$ cat config.mk
export PLATFORM = asap7
export DESIGN_NAME = spram_arbiter
export DESIGN_NICKNAME = d
export VERILOG_FILES = /design/src/rtl/spram_arb_pkg.sv /design/src/rtl/spram_arb_rsp_slot.sv /design/src/rtl/spram_arbiter.sv
export SDC_FILE = /design/constraint.sdc
export NUM_CORES = 1
export LEC_CHECK = 0
export BUFFER_PORTS_ARGS = -buffer_cell BUFx2_ASAP7_75t_R
export CORE_ASPECT_RATIO = 0.8
export CORE_MARGIN = 1
export CORE_UTILIZATION = 35
export CORNER = WC
export DETAILED_ROUTE_END_ITERATION = 8
export PLACE_DENSITY = 0.67
export SLEW_MARGIN = 20
export SYNTH_ARGS = -nofsm -noshare
export SYNTH_HDL_FRONTEND = slang
export SYNTH_HIERARCHICAL = 1
export SYNTH_MINIMUM_KEEP_SIZE = 0
export SYNTH_SLANG_ARGS = --single-unit
$ cat constraint.sdc
# times in ps, capacitances in fF
create_clock -name clk -period 598 [get_ports clk]
set_input_delay 119.6 -clock clk [delete_from_list [all_inputs] [get_ports clk]]
set_output_delay 119.6 -clock clk [all_outputs]
set_load 2 [all_outputs]
$ cat src/rtl/spram_arb_pkg.sv
// Shared types for the two-port single-port-RAM arbiter: response slot states,
// port count and port index type.
package spram_arb_pkg;

   localparam int NumPorts = 2;

   typedef enum logic [1:0] {
      SLOT_IDLE = 2'd0,
      SLOT_WAIT = 2'd1,
      SLOT_HOLD = 2'd2
   } slot_state_e;

   typedef logic [0:0] port_idx_t;

   function automatic port_idx_t other_port(input port_idx_t p);
      return ~p;
   endfunction

endpackage

$ cat src/rtl/spram_arb_rsp_slot.sv
// Per-port response slot: tracks an outstanding read and keeps its data in a hold
// register until the consumer accepts it.
module spram_arb_rsp_slot
   import spram_arb_pkg::*;
#(
   parameter int DataBusWidth = 32
) (
   input  logic                    clk,
   input  logic                    rst,
   input  logic                    rd_grant,
   input  logic                    rsp_ready,
   input  logic [DataBusWidth-1:0] mem_rdata,
   output logic                    rsp_valid,
   output logic [DataBusWidth-1:0] rsp_data,
   output logic                    eligible,
   output logic [1:0]              state_dbg
);

   slot_state_e             state_q;
   slot_state_e             state_d;
   logic [DataBusWidth-1:0] hold_q;

   always_ff @(posedge clk) begin
      if (rst) begin
         state_q <= SLOT_IDLE;
         hold_q  <= '0;
      end else begin
         state_q <= state_d;
         // RAM data is only valid in the WAIT cycle; capture it so HOLD stays stable.
         if (state_q == SLOT_WAIT) begin
            hold_q <= mem_rdata;
         end
      end
   end

   always_comb begin
      state_d   = state_q;
      rsp_valid = 1'b0;
      rsp_data  = hold_q;
      eligible  = 1'b0;
      case (state_q)
         SLOT_IDLE: begin
            eligible = 1'b1;
            if (rd_grant) begin
               state_d = SLOT_WAIT;
            end
         end
         SLOT_WAIT: begin
            rsp_valid = 1'b1;
            rsp_data  = mem_rdata;
            eligible  = rsp_ready;
            if (rsp_ready) begin
               state_d = rd_grant ? SLOT_WAIT : SLOT_IDLE;
            end else begin
               state_d = SLOT_HOLD;
            end
         end
         SLOT_HOLD: begin
            rsp_valid = 1'b1;
            rsp_data  = hold_q;
            eligible  = rsp_ready;
            if (rsp_ready) begin
               state_d = rd_grant ? SLOT_WAIT : SLOT_IDLE;
            end
         end
         default: begin
            state_d = SLOT_IDLE;
         end
      endcase
   end

   assign state_dbg = state_q;

endmodule

$ cat src/rtl/spram_arbiter.sv
// Round-robin arbiter sharing one single-port RAM (1-cycle read latency) between
// two requesters, with a per-port response slot so read data is never lost.
module spram_arbiter
   import spram_arb_pkg::*;
#(
   parameter int AddrBusWidth = 32,
   parameter int DataBusWidth = 32
) (
   input  logic                                   clk,
   input  logic                                   rst,
   // Handshakes: a request transfers in a cycle where req_valid & req_ready are both 1;
   // a response is consumed in a cycle where rsp_valid & rsp_ready are both 1.
   // req_ready may depend combinationally on rsp_ready of the same port.
   input  logic [NumPorts-1:0]                    req_valid,
   output logic [NumPorts-1:0]                    req_ready,
   input  logic [NumPorts-1:0]                    req_we,
   input  logic [NumPorts-1:0][AddrBusWidth-1:0]  req_addr,
   input  logic [NumPorts-1:0][DataBusWidth-1:0]  req_wdata,
   output logic [NumPorts-1:0]                    rsp_valid,
   input  logic [NumPorts-1:0]                    rsp_ready,
   output logic [NumPorts-1:0][DataBusWidth-1:0]  rsp_data,
   output logic                                   mem_re,
   output logic                                   mem_we,
   output logic [AddrBusWidth-1:0]                mem_addr,
   output logic [DataBusWidth-1:0]                mem_wdata,
   input  logic [DataBusWidth-1:0]                mem_rdata,
   output logic [NumPorts-1:0][1:0]               dbg_slot_state
);

   port_idx_t           rr_q;
   port_idx_t           winner;
   logic [NumPorts-1:0] slot_elig;
   logic [NumPorts-1:0] req_elig;
   logic [NumPorts-1:0] grant;
   logic [NumPorts-1:0] rd_grant;

   // Writes need no response slot, so they are eligible regardless of slot state.
   assign req_elig = req_valid & (req_we | slot_elig);

   always_comb begin
      grant  = '0;
      winner = port_idx_t'(0);
      if (!rst) begin
         if (req_elig[0] && req_elig[1]) begin
            winner = rr_q;
         end else if (req_elig[1]) begin
            winner = port_idx_t'(1);
         end else begin
            winner = port_idx_t'(0);
         end
         grant[winner] = req_elig[winner];
      end
   end

   assign req_ready = grant;
   assign rd_grant  = grant & ~req_we;

   always_comb begin
      mem_addr  = req_addr[winner];
      mem_wdata = req_wdata[winner];
      mem_re    = |grant & ~req_we[winner];
      mem_we    = |grant &  req_we[winner];
   end

   always_ff @(posedge clk) begin
      if (rst) begin
         rr_q <= port_idx_t'(0);
      end else if (|grant) begin
         rr_q <= other_port(winner);
      end
   end

   for (genvar p = 0; p < NumPorts; p++) begin : g_slot
      spram_arb_rsp_slot #(
         .DataBusWidth (DataBusWidth)
      ) u_slot (
         .clk       (clk),
         .rst       (rst),
         .rd_grant  (rd_grant[p]),
         .rsp_ready (rsp_ready[p]),
         .mem_rdata (mem_rdata),
         .rsp_valid (rsp_valid[p]),
         .rsp_data  (rsp_data[p]),
         .eligible  (slot_elig[p]),
         .state_dbg (dbg_slot_state[p])
      );
   end

endmodule
==> flow_summary.ini, run 1 <==
[run_status]
outcome = complete, but fails checks
violations = setup timing

[routing]
drt_iter0_drc = 99
drtPass1Iterations = 4
vias = 7016
avgRoutedWirePerCell_um = 2.01
drc = 0
vias_per_cell = 6.61
postRouteWirelength_um = 2140
ant_nets = 0

[grt]
grt_overflow_total = 0
grt_pass1_vias = 6531
grt_max_degree = 67
track_usage_pct = 8.90
grt_pass1_wl_um = 3250

[worst_setup_path]
reg2reg_depth = 7
arrival_ps = 501
r2r_end = g_slot[1].u_slot/state_dbg[0]$_SDFFE_PP0P_
cp-endpoint = mem_wdata[23]
rrSetupSlack_ps = 159
setup.worst_path.start = g_slot[0].u_slot/state_dbg[1]$_SDFFE_PP0P_
reg2reg_from = g_slot[0].u_slot/state_dbg[1]$_SDFFE_PP0P_
cp-start-kind = flop
critical_path_class = reg2out
end_kind = output pin
cp_data_required_time_ps = 478
crit_fanout = 25

[placed_design]
hpwlAfterDp_um = 1600
io_buffers = 305
gp_congestion = 0.594

[finish]
nets = 1129
utilization_pct = 46.9
seqCellArea_um2 = 20.2
multi_input_area_um2 = 41.7
drive_above_1_share_pct = 51.9
antenna_cells = 0
fillers = 1187
syn_to_final_growth_pct = 31.2

[yosys]
yosysTopAreaCellShare_pct = 26.3
synth_top_cells_by_count = 138 x INVx1, 69 x DFFHQNx1, 67 x AND3x1, 67 x OA21x2, 65 x OAI21x1
synth_flop_cell = DFFHQNx1
syn_area_per_cell_um2 = 0.113
synth_warnings = 34
synthesis.nets = 846
syn_area_um2 = 76.4
yosys.area.top_type = DFFHQNx1
async_reset_ff_share_pct = 0
syn_inst = 678
ys_seq_area_share_pct = 26.3
yosysMostFrequentCell = INVx1
synth_seq_cells = 69
synthTopCellsByArea = DFFHQNx1 26%, OAI21x1 9.9%, AOI21x1 9.8%, OA21x2 9.0%, OR4x1 8.0%
synth_cell_types = 24

[clock_network]
cts.sink_count = 69
clock_latency_ps = 93
path_clk_slew_ps = 39
cts_root_buf = BUFx4
cts_tree = built
htreeDepth = 3
clock_path_buffers = 2
numCtsBuffers = 9
cts_hold_buf = 0

[power]
power.leakage_nw = 1460
ir_worst_vdd_uv = 1680
finalPower_w = 0.000281
p_per_area_nw_per_um2 = 2800

[timing]
rsz0062_at_grt = true
hold_viol_final = 0
layout_setup_ws_ps = -22.6
clock.fmax_ghz = 1.61
drv_slew = 0
fin_crit_ps = 621
timing.final.crit_share_pct = 104
fin_worst_skew_ps = 6.73
slew_headroom_pct = 19.8
tightest_slew_ps = 257
setup_viol = 67

[floorplan]
design.portCount = 306
die_width_um = 18.5
core_area_um2 = 213
die-area_um2 = 282
die_h_um = 15.2
row_count = 48
start_util_pct = 35.8

[hold_path]
hold_depth = 4
worstHoldPathType = in2reg
worstHoldStart = rsp_ready[0]

[flow_run]
maxCapViolCount = 0
-- worst min-delay path by stage --
stage | end | slack (ps)
after floorplan | g_slot[0].u_slot/hold_q[21]$_SDFF_PP0_ | 103
after CTS | g_slot[0].u_slot/state_dbg[1]$_SDFFE_PP0P_ | 60
after global placement | g_slot[1].u_slot/hold_q[15]$_SDFF_PP0_ | 105
after detailed placement | g_slot[0].u_slot/hold_q[19]$_SDFF_PP0_ | 105
after global routing | g_slot[1].u_slot/state_dbg[1]$_SDFFE_PP0P_ | 59
final | g_slot[0].u_slot/state_dbg[1]$_SDFFE_PP0P_ | 62
-- per-stage QoR --
stage / hold WS (ps) / instances / TNS [ps] / worst slack, ps / instance area, um^2
6_report: 62.3 / 1062 / -913 / -22.6 / 100
5_1_grt: 59.3 / 1062 / -2143 / -37.9 / 100
4_1_cts: 60.1 / 1056 / -1117 / -25.1 / 99.2
3_5_place_dp: 105 / 1030 / 0 / 9.77 / 94.9
3_3_place_gp: 105 / 1030 / 0 / 11.6 / 94.9
2_1_floorplan: 103 / 678 / 0 / 89.5 / 76.4
-- power by group --
group          switching (W)  internal, W
Clock              0.0000432    0.0000405
Sequential        0.00000100     0.000110
Combinational      0.0000418    0.0000428
-- metal layers --
layer	wire length (um)	vias to the layer above	part of all wire, %	GRT usage (%)
M6	0	0	0	0
M4	303	218	14	5.19
M5	203	0	9.5	4.73
M3	862	531	40	14.6
M7	0	-	0	0
M1	-	2800	-	-
M2	769	3467	36	19.7
-- cell families after synthesis --
kind of cell / count (synthesis) / share of synthesized area [%]
adders and majority gates: 2 / 0.344
buffers and inverters: 204 / 19.1
xor gates and xnor gates: 2 / 0.420
DFF: 69 / 26.3
AOI/OAI and AO/OA: 199 / 29.1
and+or+nand+nor: 202 / 24.7
-- repair_timing --
item                                    CTS  global route
endpoints found under the setup margin   68           110
cloned                                    3             0
pin swaps                                 1             9
setup buffers                             7             5
resized for setup                        55            15
-- layout by cell type (no fill, tap or decap) --
cell	n
OA211x2	1
INVx5	3
AND2x2	2
BUFx4	10
BUFx2	268
BUFx16f	2
OR2x2	64
CKINVDCx5p33	1
INVx4	1
BUFx10	1
NAND2x1	2
OR4x2	4
INVx2	2
OAI21x1	65
BUFx24	1
BUFx5	1
OR4x1	60
OA21x2	67
BUFx6f	7
BUFx12f	3
NOR2x1	2
BUFx3	50
INVx3	2
AND3x1	67
AOI21x1	64
AO32x1	2
DFFHQNx1	67
DFFHQNx3	2
MAJx2	2
XOR2x2	2
INVx1	136
BUFx4f	4
NOR3x2	1
-- cell type report --
type                       instances  share of cell area (%)
timing repair buffer             336                    27.1
inverter                         140                    6.24
multi-input combinational        405                    41.6
clock buffer                      11                    1.47
tap                               96                    2.79
clock inverter                     5                   0.669
sequential                        69                    20.1
-- critical path, stage by stage, from the launching register on --
cell      delay [ps]
DFFHQNx3         113
MAJx2             49
OA211x2           68
BUFx6f            49
OR4x2             75
OAI21x1           14
BUFx2             34
-- registers in the layout, summed over array words and instances, names as in the netlist --
signal,flops
rr_q,1
g_slot.u_slot/state_dbg,4
g_slot.u_slot/hold_q,64
No activity file was read; power rests on OpenSTA's default activity.
==> run 2, diff against run 1 <==
- SETUP_SLACK_MARGIN: default -> 10.0
==> flow_summary.ini, run 2 (synthesis gave the netlist of run 1 again) <==
[run_status]
outcome = complete, but fails checks
violations = setup timing

[finish]
seqCellArea_um2 = 20.2
final_common_cell = BUFx2
nets = 1127
utilization_pct = 46.7
mostFrequentLayoutCells = 267 x BUFx2, 136 x INVx1, 67 x OA21x2, 67 x AND3x1, 67 x DFFHQNx1
multi_input_area_um2 = 41.7
antenna_cells = 0
fillers = 1189
largest_register_ffs = 64
syn_to_final_growth_pct = 30.6
drive_above_1_share_pct = 51.8
regMostFlops = g_slot.u_slot/hold_q

[routing]
drt_iter0_drc = 104
wl_m4_um = 297
m2_length_um = 783
ant_nets = 0
drc = 0
vias_per_cell = 6.66
avgRoutedWirePerCell_um = 2.03
postRouteWirelength_um = 2150
drtPass1Iterations = 4
route.m3.wl_um = 863
top_layer = M5
vias = 7056

[power]
ir_worst_vdd_uv = 1680
power.leakage_nw = 1430
finalPower_w = 0.000281
p_per_area_nw_per_um2 = 2810

[worst_setup_path]
reg2reg_from = g_slot[0].u_slot/state_dbg[1]$_SDFFE_PP0P_
critical_path_class = reg2out
end_kind = output pin
reg2reg_depth = 7
max_stage_delay_ps = 113
slowest_stage = DFFHQNx3
arrival_ps = 501
cp-start-kind = flop
r2r_end = g_slot[1].u_slot/state_dbg[0]$_SDFFE_PP0P_
worstPathCellList = MAJx2 -> OA211x2 -> BUFx6f -> OR4x2 -> OAI21x1 -> BUFx2
crit_fanout = 25
rrSetupSlack_ps = 159
cp_data_required_time_ps = 478

[floorplan]
design.portCount = 306
start_util_pct = 35.8
die_width_um = 18.5
die-area_um2 = 282
row_count = 48
die_h_um = 15.2
core_area_um2 = 213

[timing]
rsz0062_at_grt = true
clock.fmax_ghz = 1.61
setup_viol = 76
fin_tns_setup_ps = -937
fin_crit_ps = 621
tightest_slew_ps = 265
fin_worst_skew_ps = 6.67
hold_viol_final = 0
timing.final.crit_share_pct = 104
drv_slew = 0
slew_headroom_pct = 17.3
layout_setup_ws_ps = -22.9

[grt]
grt_overflow_total = 0
grt_pass1_wl_um = 3250
grt_max_degree = 67
grt_pass1_vias = 6531
track_usage_pct = 8.91

[hold_path]
holdPathEnd = g_slot[0].u_slot/state_dbg[1]$_SDFFE_PP0P_
hold_depth = 4
worstHoldPathType = in2reg
worstHoldStart = rsp_ready[0]

[clock_network]
clock_latency_ps = 93
cts.sink_count = 69
cts_root_buf = BUFx4
numCtsBuffers = 9
clock_path_buffers = 2
cts_tree = built
path_clk_slew_ps = 39
htreeDepth = 3

[placed_design]
io_buffers = 305
gp_congestion = 0.594
place_ws_ps = 9.77
hpwlAfterDp_um = 1600

[flow_run]
maxCapViolCount = 0
-- run 2: changes by cell type in the layout (fill, tap and decap cells not counted) --
cell     previous run  this run
AND2x2              2         1
INVx5               3         2
BUFx16f             2         0
BUFx4f              4         3
INVx6               0         1
BUFx3              50        49
AND2x4              0         1
BUFx2             268       267
BUFx6f              7        10
-- run 2: routing by layer --
metal,GRT usage (%),up-vias
M4,5.19,220
M1,-,2796
M2,19.8,3508
M3,14.6,532
M5,4.75,0
M6,0,0
M7,0,-
-- run 2: timing repair --
item,CTS,global route
endpoints found under the setup margin,71,117
cloned,3,1
gates resized for setup,58,16
setup buffers,7,4
pin swaps,2,10
hold buffers,0,0
-- run 2: final cells by class --
type / instances / share of cell area, %
inverters: 140 / 6.28
flip-flops and latches: 69 / 20.2
multi-input cells: 405 / 41.8
repair buffers: 334 / 26.7
well taps: 96 / 2.81
clock inverters: 5 / 0.672
clock buffers: 11 / 1.48
-- run 2: report_power, final --
group          switching (W)  internal (W)  leakage (nW)
logic              0.0000419     0.0000429          1220
registers        0.000000999      0.000110           177
clock network      0.0000431     0.0000405          34.2
total              0.0000860      0.000193          1430
-- run 2: worst max-delay path by stage --
| stage | to | start | slack [ps] | cells after the start |
|---|---|---|---|---|
| after floorplan | mem_addr[0] | g_slot[0].u_slot/state_dbg[1]$_SDFFE_PP0P_ | 90 | 7 |
| after global placement | mem_wdata[23] | rsp_ready[0] | 12 | 7 |
| after detailed placement | mem_wdata[23] | rsp_ready[0] | 10 | 7 |
| after CTS | mem_wdata[23] | g_slot[0].u_slot/state_dbg[1]$_SDFFE_PP0P_ | -25 | 6 |
| after global routing | mem_wdata[23] | g_slot[0].u_slot/state_dbg[1]$_SDFFE_PP0P_ | -38 | 6 |
| final | mem_wdata[23] | g_slot[0].u_slot/state_dbg[1]$_SDFFE_PP0P_ | -23 | 6 |
-- run 2: worst max-delay path, delay by kind of cell, from the launching register on --
family          cells  cell delay [ps]
flops               1              113
buf+inv             2               83
compound gates      2               82
simple gates        1               75
fa+ha+maj           1               50
-- run 2: metrics by stage --
stage	hold slack (ps)	std cells	instance area, um^2
2_1_floorplan	103	678	76.4
3_3_place_gp	105	1030	94.9
3_5_place_dp	105	1030	94.9
4_1_cts	60.1	1056	99.3
5_1_grt	59.3	1060	99.8
6_report	62.4	1060	99.8
==> run 3, diff against run 2 <==
- BUFFER_PORTS_ARGS: -buffer_cell BUFx2_ASAP7_75t_R -> -buffer_cell BUFx4_ASAP7_75t_R
- CORE_ASPECT_RATIO: 0.8 -> 0.9
- CTS_CLUSTER_SIZE: default -> 10
==> flow_summary.ini, run 3 (synthesis gave the netlist of run 1 again) <==
[power]
p_per_area_nw_per_um2 = 2750
power.leakage_nw = 1770
ir_worst_vdd_uv = 1280

[floorplan]
die_width_um = 17.6
core_area_um2 = 213
die-area_um2 = 281
row_count = 51
design.portCount = 306
die_h_um = 16.0
start_util_pct = 35.8

[worst_setup_path]
crit_fanout = 48
worstPathCellList = MAJx2 -> OA211x2 -> BUFx12f -> OR4x1 -> OAI21x1 -> BUFx4f
max_stage_delay_ps = 112
path_buf_inv = 2
critical_path_class = reg2out
arrival_ps = 519
cp_data_required_time_ps = 478
cp-start-kind = flop
end_kind = output pin
cpLargestDelayFamily = flip-flops
slowest_stage = DFFHQNx3

[clock_network]
cts.sink_count = 69
htreeDepth = 3
cts_tree = built
numCtsBuffers = 9
cts_hold_buf = 0
clock_path_buffers = 2
path_clk_slew_ps = 34
clock_latency_ps = 92
cts_root_buf = BUFx4

[timing]
hold_viol_final = 0
timing.final.crit_share_pct = 107
fin_crit_ps = 638
fin_tns_setup_ps = -1600
tightest_slew_ps = 248
slew_headroom_pct = 22.4
hold_slack_ps = 70.0
layout_setup_ws_ps = -40.4
fin_worst_skew_ps = 5.42
rsz0062_at_grt = true
clock.fmax_ghz = 1.57
drv_slew = 0
setup_viol = 70

[routing]
drtPass1Iterations = 4
wl_m4_um = 325
ant_nets = 0
drc = 0
vias_per_cell = 6.48
vias = 6903
route.m3.wl_um = 920
avgRoutedWirePerCell_um = 2.09
m2_length_um = 761
drt_iter0_drc = 73
postRouteWirelength_um = 2230

[grt]
grt_pass1_vias = 6557
track_usage_pct = 9.36
grt_overflow_total = 0
grt_max_degree = 67
grt_pass1_wl_um = 3380

[placed_design]
io_buffers = 305
gp_congestion = 0.601
hpwlAfterDp_um = 1730

[finish]
nets = 1127
fillers = 1184
mostFrequentLayoutCells = 279 x BUFx4, 136 x INVx1, 67 x OA21x2, 67 x AND3x1, 67 x DFFHQNx1
final_common_cell = BUFx4
drive_above_1_share_pct = 51.8
utilization_pct = 51.5
syn_to_final_growth_pct = 43.8
seqCellArea_um2 = 20.2
largest_register_ffs = 64
multi_input_area_um2 = 41.7
antenna_cells = 0
regMostFlops = g_slot.u_slot/hold_q

[hold_path]
worstHoldPathType = in2reg

[run_status]
violations = setup timing
outcome = complete, but fails checks

[flow_run]
maxCapViolCount = 0
## run 3: changes by cell type in the layout (fill, tap and decap cells not counted), sizes merged
cell	delta
BUF	+2
CKINVDC	-1
INV	-1
## run 3: layout make-up
| type | count | share of cell area (%) |
|---|---|---|
| multi-input cells | 405 | 37.9 |
| clock inverters | 3 | 0.252 |
| clock buffers | 13 | 1.59 |
| repair buffers | 334 | 33.4 |
| well taps | 102 | 2.71 |
| inverters | 140 | 5.72 |
| flip-flops and latches | 69 | 18.4 |
## run 3: path summary, 6_finish.rpt
check	to	start	slack [ps]	depth (start not counted)
worst max-delay path	mem_addr[26]	g_slot[0].u_slot/state_dbg[1]$_SDFFE_PP0P_	-40	6
worst min-delay path	g_slot[0].u_slot/state_dbg[1]$_SDFFE_PP0P_	rsp_ready[0]	70	4
worst max register to register	g_slot[0].u_slot/state_dbg[0]$_SDFFE_PP0P_	g_slot[1].u_slot/state_dbg[1]$_SDFFE_PP0P_	187	7
worst min register to register	g_slot[1].u_slot/hold_q[0]$_SDFF_PP0_	g_slot[1].u_slot/hold_q[0]$_SDFF_PP0_	104	2
## run 3: worst register-to-register path: cells and delay by family, from the launching register on
kind	cells	stage delay, ps
and+or+nand+nor	2	71
buffers and inverters	2	74
adders and majority gates	1	55
DFF	1	111
AOI/OAI and AO/OA	2	81
## run 3: routing by layer
layer  track usage (%)  up-vias  share of wire [%]
M1                   -     2796                  -
M5                5.60        0                 10
M4                6.93      201                 15
M2                18.5     3466                 34
M7                   0        -                  0
M6                   0        0                  0
M3                15.8      440                 41
## run 3: timing repair
| action | in CTS | in global routing |
|---|---|---|
| gates resized for setup | 72 | 17 |
| pin swaps | 1 | 2 |
| endpoints found under the setup margin | 65 | 128 |
| gates cloned | 0 | 2 |
| setup buffers | 2 | 5 |
## run 3: power by group
group | total [W] | switching [W] | internal [W]
clock | 0.0000867 | 0.0000410 | 0.0000456
sequential | 0.000111 | 0.000000984 | 0.000110
combinational | 0.000104 | 0.0000428 | 0.0000597
total | 0.000302 | 0.0000848 | 0.000215
## run 3: through the flow
stage          cell area, um^2  cells  total power (W)  setup slack [ps]
2_1_floorplan             76.4    678         0.000169              89.5
3_3_place_gp               105   1041         0.000213              15.5
3_5_place_dp               105   1041         0.000214              14.2
4_1_cts                    108   1059         0.000303             -28.1
5_1_grt                    110   1066         0.000311             -46.6
6_report                   110   1066         0.000302             -40.4
